===== src/rtl/key_access_arbiter.sv =====
// Round-robin gatekeeper for the secret key store: authorises requesters, releases the key for one cycle.
// Optional audit outputs (audit_id, audit_grants) are enabled by defining KEY_ACCESS_AUDIT_EN.
module key_access_arbiter #(
  parameter int NUM_REQ     = 4,
  parameter int KEY_W       = 32,
  parameter int MAX_FAIL    = 3,
  parameter int LOCK_CYCLES = 16
) (
  input  logic                       clk,
  input  logic                       rst,
  input  logic [NUM_REQ-1:0]         req,
  input  logic [NUM_REQ-1:0]         req_auth,
  output logic                       key_rd_en,
  input  logic [KEY_W-1:0]           key_in,
  output logic [KEY_W-1:0]           key_out,
  output logic                       key_valid,
  output logic [NUM_REQ-1:0]         grant,
  output logic [NUM_REQ-1:0]         deny,
`ifdef KEY_ACCESS_AUDIT_EN
  output logic [$clog2(NUM_REQ)-1:0] audit_id,
  output logic [15:0]                audit_grants,
`endif
  output logic                       locked
);

  localparam int IW = $clog2(NUM_REQ);
  localparam int TW = $clog2(LOCK_CYCLES + 1);
  localparam logic [NUM_REQ-1:0] ONE_HOT0 = {{(NUM_REQ-1){1'b0}}, 1'b1};

  typedef enum logic [2:0] {IDLE, READ, WAIT, RELEASE, LOCKED} state_t;

  state_t               state_r;
  logic [IW-1:0]        rr_ptr_r;
  logic [IW-1:0]        winner_r;
  logic [3:0]           fail_cnt_r;
  logic [TW-1:0]        lock_timer_r;
  logic                 key_rd_en_r;
  logic [KEY_W-1:0]     key_out_r;
  logic                 key_valid_r;
  logic [NUM_REQ-1:0]   grant_r;
  logic [NUM_REQ-1:0]   deny_r;
  logic                 locked_r;
  logic                 win_found_s;
  logic [IW-1:0]        win_idx_s;
  logic [IW-1:0]        rr_next_s;

  // Scan downward so the requester closest to the pointer is the last (winning) assignment.
  function automatic logic [IW:0] rr_pick(input logic [NUM_REQ-1:0] r, input logic [IW-1:0] p);
    logic [IW:0] res;
    int k;
    res = '0;
    for (int i = NUM_REQ - 1; i >= 0; i--) begin
      k = (int'(p) + i) % NUM_REQ;
      if (r[k]) begin
        res = {1'b1, IW'(k)};
      end
    end
    return res;
  endfunction

  // Round-robin winner selection and next pointer value.
  always_comb begin
    {win_found_s, win_idx_s} = rr_pick(req, rr_ptr_r);
    if (win_idx_s == IW'(NUM_REQ - 1)) begin
      rr_next_s = '0;
    end else begin
      rr_next_s = win_idx_s + {{(IW-1){1'b0}}, 1'b1};
    end
  end

  // Transaction sequencer, fail/lockout tracking and registered outputs.
  always_ff @(posedge clk or posedge rst) begin
    if (rst) begin
      state_r      <= IDLE;
      rr_ptr_r     <= '0;
      winner_r     <= '0;
      fail_cnt_r   <= 4'd0;
      lock_timer_r <= '0;
      key_rd_en_r  <= 1'b0;
      key_out_r    <= '0;
      key_valid_r  <= 1'b0;
      grant_r      <= '0;
      deny_r       <= '0;
      locked_r     <= 1'b0;
    end else begin
      key_rd_en_r <= 1'b0;
      deny_r      <= '0;
      case (state_r)
        IDLE: begin
          if (win_found_s) begin
            rr_ptr_r <= rr_next_s;
            winner_r <= win_idx_s;
            if (req_auth[win_idx_s]) begin
              key_rd_en_r <= 1'b1;
              state_r     <= READ;
            end else begin
              deny_r     <= ONE_HOT0 << win_idx_s;
              fail_cnt_r <= fail_cnt_r + 4'd1;
              if ((fail_cnt_r + 4'd1) >= 4'(MAX_FAIL)) begin
                locked_r     <= 1'b1;
                lock_timer_r <= '0;
                state_r      <= LOCKED;
              end
            end
          end
        end
        READ: begin
          state_r <= req[winner_r] ? WAIT : IDLE;
        end
        WAIT: begin
          if (req[winner_r]) begin
            key_out_r   <= key_in;
            key_valid_r <= 1'b1;
            grant_r     <= ONE_HOT0 << winner_r;
            state_r     <= RELEASE;
          end else begin
            state_r <= IDLE;
          end
        end
        RELEASE: begin
          key_out_r   <= '0;
          key_valid_r <= 1'b0;
          grant_r     <= '0;
          fail_cnt_r  <= 4'd0;
          state_r     <= IDLE;
        end
        LOCKED: begin
          if (lock_timer_r == TW'(LOCK_CYCLES - 1)) begin
            locked_r   <= 1'b0;
            fail_cnt_r <= 4'd0;
            state_r    <= IDLE;
          end else begin
            lock_timer_r <= lock_timer_r + {{(TW-1){1'b0}}, 1'b1};
          end
        end
        default: begin
          key_out_r   <= '0;
          key_valid_r <= 1'b0;
          grant_r     <= '0;
          locked_r    <= 1'b0;
          state_r     <= IDLE;
        end
      endcase
    end
  end

`ifdef KEY_ACCESS_AUDIT_EN
  logic [IW-1:0] audit_id_r;
  logic [15:0]   audit_grants_r;

  // Audit trail tracks the same edges that raise grant or deny.
  always_ff @(posedge clk or posedge rst) begin
    if (rst) begin
      audit_id_r     <= '0;
      audit_grants_r <= 16'd0;
    end else if (state_r == IDLE && win_found_s && !req_auth[win_idx_s]) begin
      audit_id_r <= win_idx_s;
    end else if (state_r == WAIT && req[winner_r]) begin
      audit_id_r <= winner_r;
      if (audit_grants_r != 16'hFFFF) begin
        audit_grants_r <= audit_grants_r + 16'd1;
      end
    end
  end

  assign audit_id     = audit_id_r;
  assign audit_grants = audit_grants_r;
`endif

  assign key_rd_en = key_rd_en_r;
  assign key_out   = key_out_r;
  assign key_valid = key_valid_r;
  assign grant     = grant_r;
  assign deny      = deny_r;
  assign locked    = locked_r;

endmodule


===== config.mk =====
export PLATFORM = asap7
export DESIGN_NAME = key_access_arbiter
export DESIGN_NICKNAME = d
export VERILOG_FILES = /design/src/rtl/key_access_arbiter.sv
export SDC_FILE = /design/constraint.sdc
export NUM_CORES = 1
export LEC_CHECK = 0
export BUFFER_PORTS_ARGS = -buffer_cell BUFx2_ASAP7_75t_R
export CAP_MARGIN = 20
export CORE_MARGIN = 2
export CORE_UTILIZATION = 49
export CORNER = TC
export CTS_CLUSTER_DIAMETER = 50
export DETAILED_ROUTE_END_ITERATION = 6
export GPL_ROUTABILITY_DRIVEN = 0
export PLACE_DENSITY_LB_ADDON = 0.08
export SETUP_SLACK_MARGIN = 5.0
export SLEW_MARGIN = 5
export SYNTH_ARGS = -nofsm -noshare
export SYNTH_HDL_FRONTEND = slang
export SYNTH_SLANG_ARGS = --single-unit

===== constraint.sdc =====
# times in ps, capacitances in fF
create_clock -name clk -period 260 [get_ports clk]
set_input_delay 13 -clock clk [delete_from_list [all_inputs] [get_ports clk]]
set_output_delay 13 -clock clk [all_outputs]
set_load 1 [all_outputs]

==> results of run 1 <==
registers in the layout (all words and copies together), names as in the netlist:
name / cells
deny: 4
fail_cnt_r: 4
grant: 4
key_out: 32
key_rd_en: 1
key_valid: 1
lock_timer_r: 5
locked: 1
rr_ptr_r: 2
state_r: 3
winner_r: 2
cell type report:
class	count	area, um2
clock buffers	13	1.28
clock inverters	3	0.233
fillers	435	19.7
inverters	66	2.90
multi-input cells	171	17.0
flip-flops and latches	59	22.4
well taps	68	1.98
tie cells	59	2.58
repair buffers	216	17.7
worst paths after layout:
kind,end,slack [ps],depth (start not counted)
worst max-delay path,fail_cnt_r[2],-48,8
worst max register to register,fail_cnt_r[2],-48,8
worst min register to register,locked,56,1
max in group asynchronous,deny[0],209,5
worst min-delay path,key_out[4],2,5
min in group clk,grant[0],9,4
report_power, final:
group / total (mW) / switching, mW / internal [mW]
clock network: 0.185 / 0.100 / 0.0846
logic: 0.612 / 0.281 / 0.331
registers: 0.284 / 0.0317 / 0.253
what timing repair did:
action | in CTS | in global routing
cloned | 4 | 1
setup endpoints to repair | 53 | 52
setup buffers | 5 | 7
hold buffers | 80 | 3
pin swaps | 33 | 13
resized for setup | 18 | 5
hold endpoints to repair | 98 | 3
layout by cell type, fill, tap and decap left out, drive strengths merged, types with 5 or more instances in the layout:
cell / count
INV: 69
NAND2: 10
AND3: 38
OA211: 5
BUF: 229
AND4: 5
DFFASRHQN: 59
OA21: 10
NOR2: 6
AO21: 51
OAI21: 7
AND2: 11
TIEHI: 59
AOI21: 6
routing by layer:
layer | global-route usage, % | share of wire, %
M7 | 0 | 0
M6 | 0 | 0
M5 | 3.28 | 5.3
M4 | 1.81 | 9.0
M3 | 15.4 | 51
M2 | 15.9 | 35
kinds of logic (layout without fill, tap and decap cells):
logic type,Yosys count,in the layout,synth area share (%)
compound gates,88,88,20.4
xor+xnor,4,4,1.48
buf+inv,82,298,9.68
flops,59,59,51.6
other cells,1,59,0.101
simple gates,79,79,16.7
worst max-delay path: stages (launching register included):
cell and delay, ps:
DFFASRHQNx1_ASAP7_75t_R 72, AND2x2_ASAP7_75t_R 29, OA21x2_ASAP7_75t_R 23, AO221x2_ASAP7_75t_R 47, BUFx6f_ASAP7_75t_R 24, NOR2x2_ASAP7_75t_R 11, AO221x2_ASAP7_75t_R 40, AO21x1_ASAP7_75t_R 19
AO32x1_ASAP7_75t_R 23
stage by stage:
stage | hold WS [ps] | instance area (um2)
2_1_floorplan | 19.0 | 46.2
3_3_place_gp | 37.5 | 56.1
3_5_place_dp | 37.0 | 56.1
4_1_cts | 0.168 | 64.9
5_1_grt | 5.43 | 66.1
6_report | 1.97 | 66.1
==> metrics.log, run 1 <==
INFO  metric die-width = 13.4 um
INFO  metric drc_violations_left = 0
INFO  metric fin_worst_skew = 5.66 ps
INFO  metric total_power = 1.08 mW
INFO  metric floorplan.die_area = 180 um2
INFO  metric post_synth_instance_area = 43.4 um2
INFO  metric drtPass1Iterations = 4
INFO  metric coreArea = 85.8 um2
INFO  metric ys_dominant_reg_cell = DFFASRHQNx1_ASAP7_75t_R
INFO  metric m4WireLength = 100 um
INFO  metric m2Wirelength = 390 um
INFO  metric layout_worst_path_cycle_share = 118%
INFO  metric postRouteAntennaNets = 0
INFO  metric grt_start_max_net_pins = 60
INFO  metric critical_path.reg2reg.startpoint = rr_ptr_r[1]
INFO  metric routed_wirelength = 1120 um
INFO  metric post-dp-hpwl = 744 um
INFO  metric timing.setup.tns = -1612 ps
INFO  metric timing.final.setup_violations = 52
INFO  metric drive_above_1_share = 46.8%
INFO  metric slew-limit-headroom = 63.9%
INFO  metric synth-seq-area-share = 51.6%
INFO  metric share_of_flip_flops_with_an_asynchronous_set_or_reset = 100%
INFO  metric post-route-worst-setup-slack = -48.0 ps
INFO  metric synth_warnings = 1
INFO  metric result_of_the_run = finished, violations left
INFO  metric worst_setup_hold_path_clk_slew = 31 ps
INFO  metric unrepaired_setup_endpoints_after_global_routing = true
INFO  metric post-synth-top-count-cell = INVx1_ASAP7_75t_R
INFO  metric nNetsFinal = 624
INFO  metric max_clock_freq = 3250 MHz
INFO  metric die_h = 13.4 um
INFO  metric vias_post_dr = 3,891
INFO  metric max_cap_violations = 0
INFO  metric wire_length_of_the_first_global_routing_pass = 1760 um
INFO  metric initial_core_util = 50.6%
INFO  metric final-hold-violation-count = 0
INFO  metric static_leak = 55.1 nW
INFO  metric skew_pair_late_insertion_delay = 63 ps
INFO  metric power_per_cell_area = 16,400 mW/mm2
INFO  metric final_max_slew_viol_count = 0
INFO  metric synth.ff_latch_count = 59
INFO  metric first_global_vias = 3,691
INFO  metric critical_path_start = rr_ptr_r[1]
INFO  metric numPortBuffers = 84
INFO  metric dpl.cell_count = 540
INFO  metric worst_setup_slack_after_placement = -56.2 ps
INFO  metric crit_fanout = 5
INFO  metric drt_first_iter_violations = 138
INFO  metric netlist-cell-type-count = 33
INFO  metric number_of_cells_produced_by_synthesis = 313
INFO  metric post_synth.cell_area_avg = 0.139 um2
INFO  metric final_core_util = 77.0%
INFO  metric violations_in_the_final_reports = setup timing
INFO  metric critical_path_startpoint_category = flip-flop
INFO  metric critPathRequiredTime = 304 ps
INFO  metric grt_remaining_overflow = 0
INFO  metric hold_path.class = input port to async pin
INFO  metric numClockSinks = 59
INFO  metric synthDominantAreaCellType = DFFASRHQNx1_ASAP7_75t_R
INFO  metric timing_worst_setup_path_type = flip-flop to flip-flop
INFO  metric ys_top_cells_by_area = DFFASRHQNx1_ASAP7_75t_R, AO21x1_ASAP7_75t_R, AND3x1_ASAP7_75t_R, INVx1_ASAP7_75t_R, OA21x2_ASAP7_75t_R
INFO  metric worst_ir_drop_vdd = 5.14 mV
INFO  metric num_io_pins = 85
INFO  metric avgRoutedWirePerCell = 1.70 um
INFO  metric syn2layout_area_growth = 52.3%
INFO  metric worstMarginPinSlew = 116 ps
INFO  metric rows = 34
INFO  metric cts_tree = done
INFO  metric layoutNonFillerInstCount = 655
INFO  metric yosys.area.top_type_share = 51.6%
INFO  metric numCtsBuffers = 9
INFO  metric htree_num_levels = 3
INFO  metric final_period_minus_worst_setup_slack = 308 ps
INFO  metric detailroute.wirelength.m3 = 565 um
INFO  metric clock_tree.buffer_depth = 2
INFO  metric clockRootBuffer = BUFx2_ASAP7_75t_R
INFO  metric num_antenna_cells = 0
INFO  metric arrival = 352 ps
INFO  metric synth.top_cells.by_count = INVx1_ASAP7_75t_R, DFFASRHQNx1_ASAP7_75t_R, AO21x1_ASAP7_75t_R
INFO  metric grt_usage = 7.45%
INFO  metric ratio_of_routed_vias_to_standard_cells = 5.94
INFO  metric critical_path.endpoint_type = flip-flop
No activity file was read; power rests on OpenSTA's default activity.
==> inputs of run 2 (changes only) <==
--- a/config.mk
+++ b/config.mk
@@ -13,6 +13,7 @@
 export CTS_CLUSTER_DIAMETER = 50
 export DETAILED_ROUTE_END_ITERATION = 6
 export GPL_ROUTABILITY_DRIVEN = 0
+export MAX_ROUTING_LAYER = M5
 export PLACE_DENSITY_LB_ADDON = 0.08
 export SETUP_SLACK_MARGIN = 5.0
 export SLEW_MARGIN = 5
==> metrics.log, run 2 (same netlist as run 1, synthesis figures left out) <==
INFO  metric result_of_the_run = finished, violations left
INFO  metric violations_in_the_final_reports = setup timing
INFO  metric post_route_hold_slack = 3.80 ps
INFO  metric timing.final.setup_violations = 50
INFO  metric worst_setup_hold_path_clk_slew = 30 ps
INFO  metric die_h = 13.4 um
INFO  metric worst_ir_drop_vdd = 5.64 mV
INFO  metric avgRoutedWirePerCell = 1.72 um
INFO  metric dpl.cell_count = 540
INFO  metric timing.critical_path.cells = BUFx3, OA211x2, OAI21x1, BUFx6f, AO21x1, AO221x2, AO21x1, AO32x1
INFO  metric final-hold-violation-count = 0
INFO  metric numClockSinks = 59
INFO  metric syn2layout_area_growth = 51.6%
INFO  metric num_antenna_cells = 0
INFO  metric nNetsFinal = 620
INFO  metric post-dp-hpwl = 743 um
INFO  metric flip_flop_count_of_the_largest_register_all_copies_and_words_added = 32
INFO  metric unrepaired_setup_endpoints_after_global_routing = true
INFO  metric routed_wirelength = 1120 um
INFO  metric power_per_cell_area = 16,500 mW/mm2
INFO  metric layoutNonFillerInstCount = 651
INFO  metric grt_usage = 9.87%
INFO  metric drive_above_1_share = 46.3%
INFO  metric grt_start_max_net_pins = 60
INFO  metric initial_core_util = 50.6%
INFO  metric worstMarginPinSlew = 124 ps
INFO  metric cp_top_family = compound AO/OA/AOI/OAI gates
INFO  metric htree_num_levels = 3
INFO  metric timing.critical_path.mode_cell = AO21x1_ASAP7_75t_R
INFO  metric num_io_pins = 85
INFO  metric max_clock_freq = 3280 MHz
INFO  metric timing_worst_setup_path_type = flip-flop to flip-flop
INFO  metric grt_remaining_overflow = 0
INFO  metric r2r.worst_path.cells = 8
INFO  metric slowest_stage = DFFASRHQNx1_ASAP7_75t_R
INFO  metric critPathRequiredTime = 304 ps
INFO  metric numPortBuffers = 84
INFO  metric critical_path.endpoint_type = flip-flop
INFO  metric numCtsBuffers = 9
INFO  metric static_leak = 54.6 nW
INFO  metric placed_cell_area = 56.1 um2
INFO  metric crit_fanout = 5
INFO  metric slew-limit-headroom = 61.2%
INFO  metric critical_path_depth = 8
INFO  metric drc_violations_left = 0
INFO  metric final_max_slew_viol_count = 0
INFO  metric vias_post_dr = 3,904
INFO  metric floorplan.die_area = 180 um2
INFO  metric wire_length_of_the_first_global_routing_pass = 1770 um
INFO  metric critical_path_startpoint_category = flip-flop
INFO  metric timing.setup.tns = -1707 ps
INFO  metric post-route-worst-setup-slack = -45.3 ps
INFO  metric max_cap_violations = 0
INFO  metric skew_pair_late_insertion_delay = 62 ps
INFO  metric coreArea = 85.8 um2
INFO  metric rows = 34
INFO  metric hold_path.class = input port to async pin
INFO  metric mostFrequentLayoutCell = BUFx2_ASAP7_75t_R
INFO  metric drt_first_iter_violations = 119
INFO  metric critPathMaxStageDelay = 73 ps
INFO  metric clock_tree.buffer_depth = 2
INFO  metric final_period_minus_worst_setup_slack = 305 ps
INFO  metric die-width = 13.4 um
INFO  metric postRouteAntennaNets = 0
INFO  metric layout_worst_path_cycle_share = 117%
INFO  metric first_global_vias = 3,644
INFO  metric drtPass1Iterations = 3
INFO  metric layout_common_cells = BUFx2_ASAP7_75t_R, INVx1_ASAP7_75t_R, DFFASRHQNx1_ASAP7_75t_R, TIEHIx1_ASAP7_75t_R, AO21x1_ASAP7_75t_R
INFO  metric clockRootBuffer = BUFx2_ASAP7_75t_R
INFO  metric worst_setup_slack_after_placement = -58.6 ps
INFO  metric fin_worst_skew = 5.06 ps
INFO  metric crit_buf_inv = 2
INFO  metric arrival = 349 ps
INFO  metric ratio_of_routed_vias_to_standard_cells = 6.00
INFO  metric design_area = 65.8 um2
INFO  metric cts_tree = done
[run 2: cell count changes in the layout (fill, tap and decap cells not counted), sizes merged]
cell / previous run / this run
INV: 69 / 68
BUF: 229 / 226
[run 2: final cells by class]
class	count	area (um2)
flip-flops and latches	59	22.4
fillers	429	20.0
tie cells	59	2.58
repair buffers	212	17.3
clock buffers	14	1.55
multi-input cells	171	16.9
inverters	66	2.90
clock inverters	2	0.146
well taps	68	1.98
[run 2: stage by stage]
stage | total power, mW | util, %
after floorplan | 0.668 | -
after global placement | 0.797 | 65.4
after detailed placement | 0.803 | 65.4
after CTS | 1.07 | 76.1
after global routing | 1.13 | 76.7
final | 1.09 | 76.7
[run 2: path summary, 6_finish.rpt]
kind	from	endpoint	slack [ps]
setup / recovery	rr_ptr_r[1]	fail_cnt_r[1]	-45
hold / removal	rst	key_out[4]	4
setup reg to reg	rr_ptr_r[1]	fail_cnt_r[1]	-45
hold reg to reg	grant[2]	grant[2]	55
max in group asynchronous	rst	deny[0]	206
min in group clk	req[0]	grant[0]	8
[run 2: metal layers]
layer | wire length [um] | vias to the layer above | track usage (%) | share of wire [%]
M7 | 0 | - | - | 0
M6 | 0 | 0 | - | 0
M5 | 72 | 0 | 3.70 | 6.4
M4 | 89 | 58 | 1.87 | 7.9
M3 | 544 | 243 | 15.1 | 49
M2 | 414 | 2106 | 16.3 | 37
M1 | - | 1497 | - | -
[run 2: timing repair]
item,in CTS,in global routing
gates cloned,4,1
pin swaps,38,14
hold buffers,81,2
setup buffers,6,1
setup endpoints to repair,54,54
endpoints found under the hold margin,98,2
resized for setup,18,5
[run 2: worst min-delay path, stage by stage]
cell	delay (ps)
BUFx2_ASAP7_75t_R	15
BUFx2_ASAP7_75t_R	17
BUFx2_ASAP7_75t_R	18
INVx2_ASAP7_75t_R	7
BUFx6f_ASAP7_75t_R	34
[run 2: power breakdown]
| part | switching, mW | internal [mW] | leakage, nW |
|---|---|---|---|
| Combinational | 0.276 | 0.320 | 43.8 |
| Sequential | 0.0319 | 0.253 | 8.78 |
| Clock | 0.0986 | 0.105 | 2.06 |
==> inputs of run 3 (changes only) <==
--- a/config.mk
+++ b/config.mk
@@ -15,6 +15,7 @@
 export GPL_ROUTABILITY_DRIVEN = 0
 export MAX_ROUTING_LAYER = M5
 export PLACE_DENSITY_LB_ADDON = 0.08
+export RECOVER_POWER = 100
 export SETUP_SLACK_MARGIN = 5.0
 export SLEW_MARGIN = 5
 export SYNTH_ARGS = -nofsm -noshare
==> constraint.sdc (replaced) <==
# times in ps, capacitances in fF
create_clock -name clk -period 260 [get_ports clk]
set_input_delay 65 -clock clk [delete_from_list [all_inputs] [get_ports clk]]
set_output_delay 65 -clock clk [all_outputs]
set_load 1 [all_outputs]
==> metrics.log, run 3 (same netlist as run 1, synthesis figures left out) <==
INFO  metric dpl.cell_count = 546
INFO  metric flip_flop_count_of_the_largest_register_all_copies_and_words_added = 32
INFO  metric violations_in_the_final_reports = setup timing
INFO  metric crit_fanout = 5
INFO  metric num_io_pins = 85
INFO  metric cp_top_family = compound AO/OA/AOI/OAI gates
INFO  metric max_cap_violations = 0
INFO  metric total_power = 1.05 mW
INFO  metric fin_worst_skew = 5.57 ps
INFO  metric timing.setup.tns = -1836 ps
INFO  metric worst_setup_slack_after_placement = -70.9 ps
INFO  metric timing.final.setup_violations = 54
INFO  metric grt_usage = 8.80%
INFO  metric worst_setup_hold_path_clk_slew = 29 ps
INFO  metric detailroute.wirelength.m3 = 482 um
INFO  metric drtPass1Iterations = 4
INFO  metric die-width = 13.4 um
INFO  metric clockRootBuffer = BUFx2_ASAP7_75t_R
INFO  metric layout_worst_path_cycle_share = 120%
INFO  metric initial_core_util = 50.6%
INFO  metric skew_pair_late_insertion_delay = 61 ps
INFO  metric numCtsBuffers = 9
INFO  metric worstMarginPinSlew = 261 ps
INFO  metric layoutNonFillerInstCount = 574
INFO  metric static_leak = 49.8 nW
INFO  metric max_clock_freq = 3200 MHz
INFO  metric rows = 34
INFO  metric num_antenna_cells = 0
INFO  metric critPathRequiredTime = 302 ps
INFO  metric worst-r2r-setup-slack = -53 ps
INFO  metric crit_buf_inv = 1
INFO  metric final_max_slew_viol_count = 0
INFO  metric post-dp-hpwl = 746 um
INFO  metric wire_length_of_the_first_global_routing_pass = 1570 um
INFO  metric worst_r2r_endpoint = fail_cnt_r[1]
INFO  metric min-delay-start = req_auth[3]
INFO  metric post_route_hold_slack = 20.2 ps
INFO  metric slowest_stage = DFFASRHQNx1_ASAP7_75t_R
INFO  metric grt_remaining_overflow = 0
INFO  metric drt_first_iter_violations = 72
INFO  metric clock_tree.buffer_depth = 2
INFO  metric critical_path_startpoint_category = flip-flop
INFO  metric m2Wirelength = 360 um
INFO  metric hold_buffers = 0
INFO  metric first_global_vias = 3,167
INFO  metric timing.critical_path.cells = AND2x2, OA21x2, AO221x2, BUFx3, NOR2x2, AO221x2, AO21x1, AO32x1
INFO  metric mostFrequentLayoutCell = BUFx2_ASAP7_75t_R
INFO  metric final_core_util = 70.1%
INFO  metric die_h = 13.4 um
INFO  metric floorplan.die_area = 180 um2
INFO  metric timing_worst_setup_path_type = flip-flop to flip-flop
INFO  metric slew-limit-headroom = 18.3%
INFO  metric layout_common_cells = BUFx2_ASAP7_75t_R, INVx1_ASAP7_75t_R, DFFASRHQNx1_ASAP7_75t_R, TIEHIx1_ASAP7_75t_R, AO21x1_ASAP7_75t_R
INFO  metric post-route-worst-setup-slack = -52.9 ps
INFO  metric final-hold-violation-count = 0
INFO  metric syn2layout_area_growth = 38.7%
INFO  metric timing.critical_path.mode_cell = AO221x2_ASAP7_75t_R
INFO  metric ratio_of_routed_vias_to_standard_cells = 6.03
INFO  metric critical_path.endpoint_type = flip-flop
INFO  metric placed_cell_area = 56.5 um2
INFO  metric m4WireLength = 102 um
INFO  metric critPathMaxStageDelay = 75 ps
INFO  metric drive_above_1_share = 38.5%
INFO  metric htree_num_levels = 3
INFO  metric nNetsFinal = 545
INFO  metric design_area = 60.1 um2
INFO  metric result_of_the_run = finished, violations left
INFO  metric power_per_cell_area = 17,500 mW/mm2
INFO  metric cts_tree = done
INFO  metric unrepaired_setup_endpoints_after_global_routing = true
INFO  metric hold-path-endpoint = deny[3]
INFO  metric critical_path.reg2reg.startpoint = rr_ptr_r[1]
INFO  metric r2r.worst_path.cells = 8
INFO  metric final_period_minus_worst_setup_slack = 313 ps
INFO  metric grt_start_max_net_pins = 60
INFO  metric hold_path.class = input port to flip-flop
INFO  metric numClockSinks = 59
INFO  metric postRouteAntennaNets = 0
INFO  metric avgRoutedWirePerCell = 1.75 um
INFO  metric numPortBuffers = 84
INFO  metric drc_violations_left = 0
INFO  metric coreArea = 85.8 um2
INFO  metric worst_ir_drop_vdd = 5.30 mV
INFO  metric routed_wirelength = 1000 um
INFO  metric arrival = 355 ps
INFO  metric vias_post_dr = 3,461
INFO  metric whs_path_depth = 3
-- run 3: cell types whose count changed in the layout (fill, tap and decap cells not counted), sizes merged --
cell / change
BUF: -76
INV: -1
-- run 3: per-layer routing --
metal	GRT usage, %	share of wire, %
M7	-	0
M6	-	0
M5	2.64	5.7
M4	2.73	10
M3	13.3	48
M2	14.4	36
-- run 3: what timing repair did --
item / 4_1_cts / 5_1_grt
pin swaps: 34 / 13
setup buffers: 7 / 5
resized for setup: 25 / 5
endpoints found under the setup margin: 54 / 56
cloned: 5 / 0
-- run 3: cell type report --
class / count / area, um2
fillers: 471 / 25.6
flip-flops and latches: 59 / 22.4
multi-input cells: 171 / 17.0
repair buffers: 137 / 11.8
inverters: 66 / 2.92
tie cells: 59 / 2.58
well taps: 68 / 1.98
clock buffers: 13 / 1.39
clock inverters: 1 / 0.0729
-- run 3: how the worst max path moves through the flow --
stage / slack, ps / to / cells after the start / from
finish: -53 / fail_cnt_r[1] / 8 / rr_ptr_r[1]
floorplan: -35 / grant[2] / 8 / winner_r[0]
detailed placement: -71 / fail_cnt_r[1] / 9 / req[0]
global route: -61 / fail_cnt_r[1] / 8 / rr_ptr_r[1]
global placement: -65 / fail_cnt_r[2] / 9 / req[0]
CTS: -50 / fail_cnt_r[1] / 8 / rr_ptr_r[1]
-- run 3: power breakdown --
group          total (mW)  switching, mW  leakage [nW]  internal, mW
sequential          0.287         0.0346          8.78         0.253
clock               0.181         0.0908          1.71        0.0904
combinational       0.585          0.271          39.3         0.314
total                1.05          0.396          49.8         0.658
-- run 3: worst reg2reg max path, stage delays in order, from the launching register on --
cell                     delay [ps]
DFFASRHQNx1_ASAP7_75t_R          75
AND2x2_ASAP7_75t_R               31
OA21x2_ASAP7_75t_R               23
AO221x2_ASAP7_75t_R              45
BUFx3_ASAP7_75t_R                27
NOR2x2_ASAP7_75t_R               11
AO221x2_ASAP7_75t_R              40
AO21x1_ASAP7_75t_R               19
AO32x1_ASAP7_75t_R               25
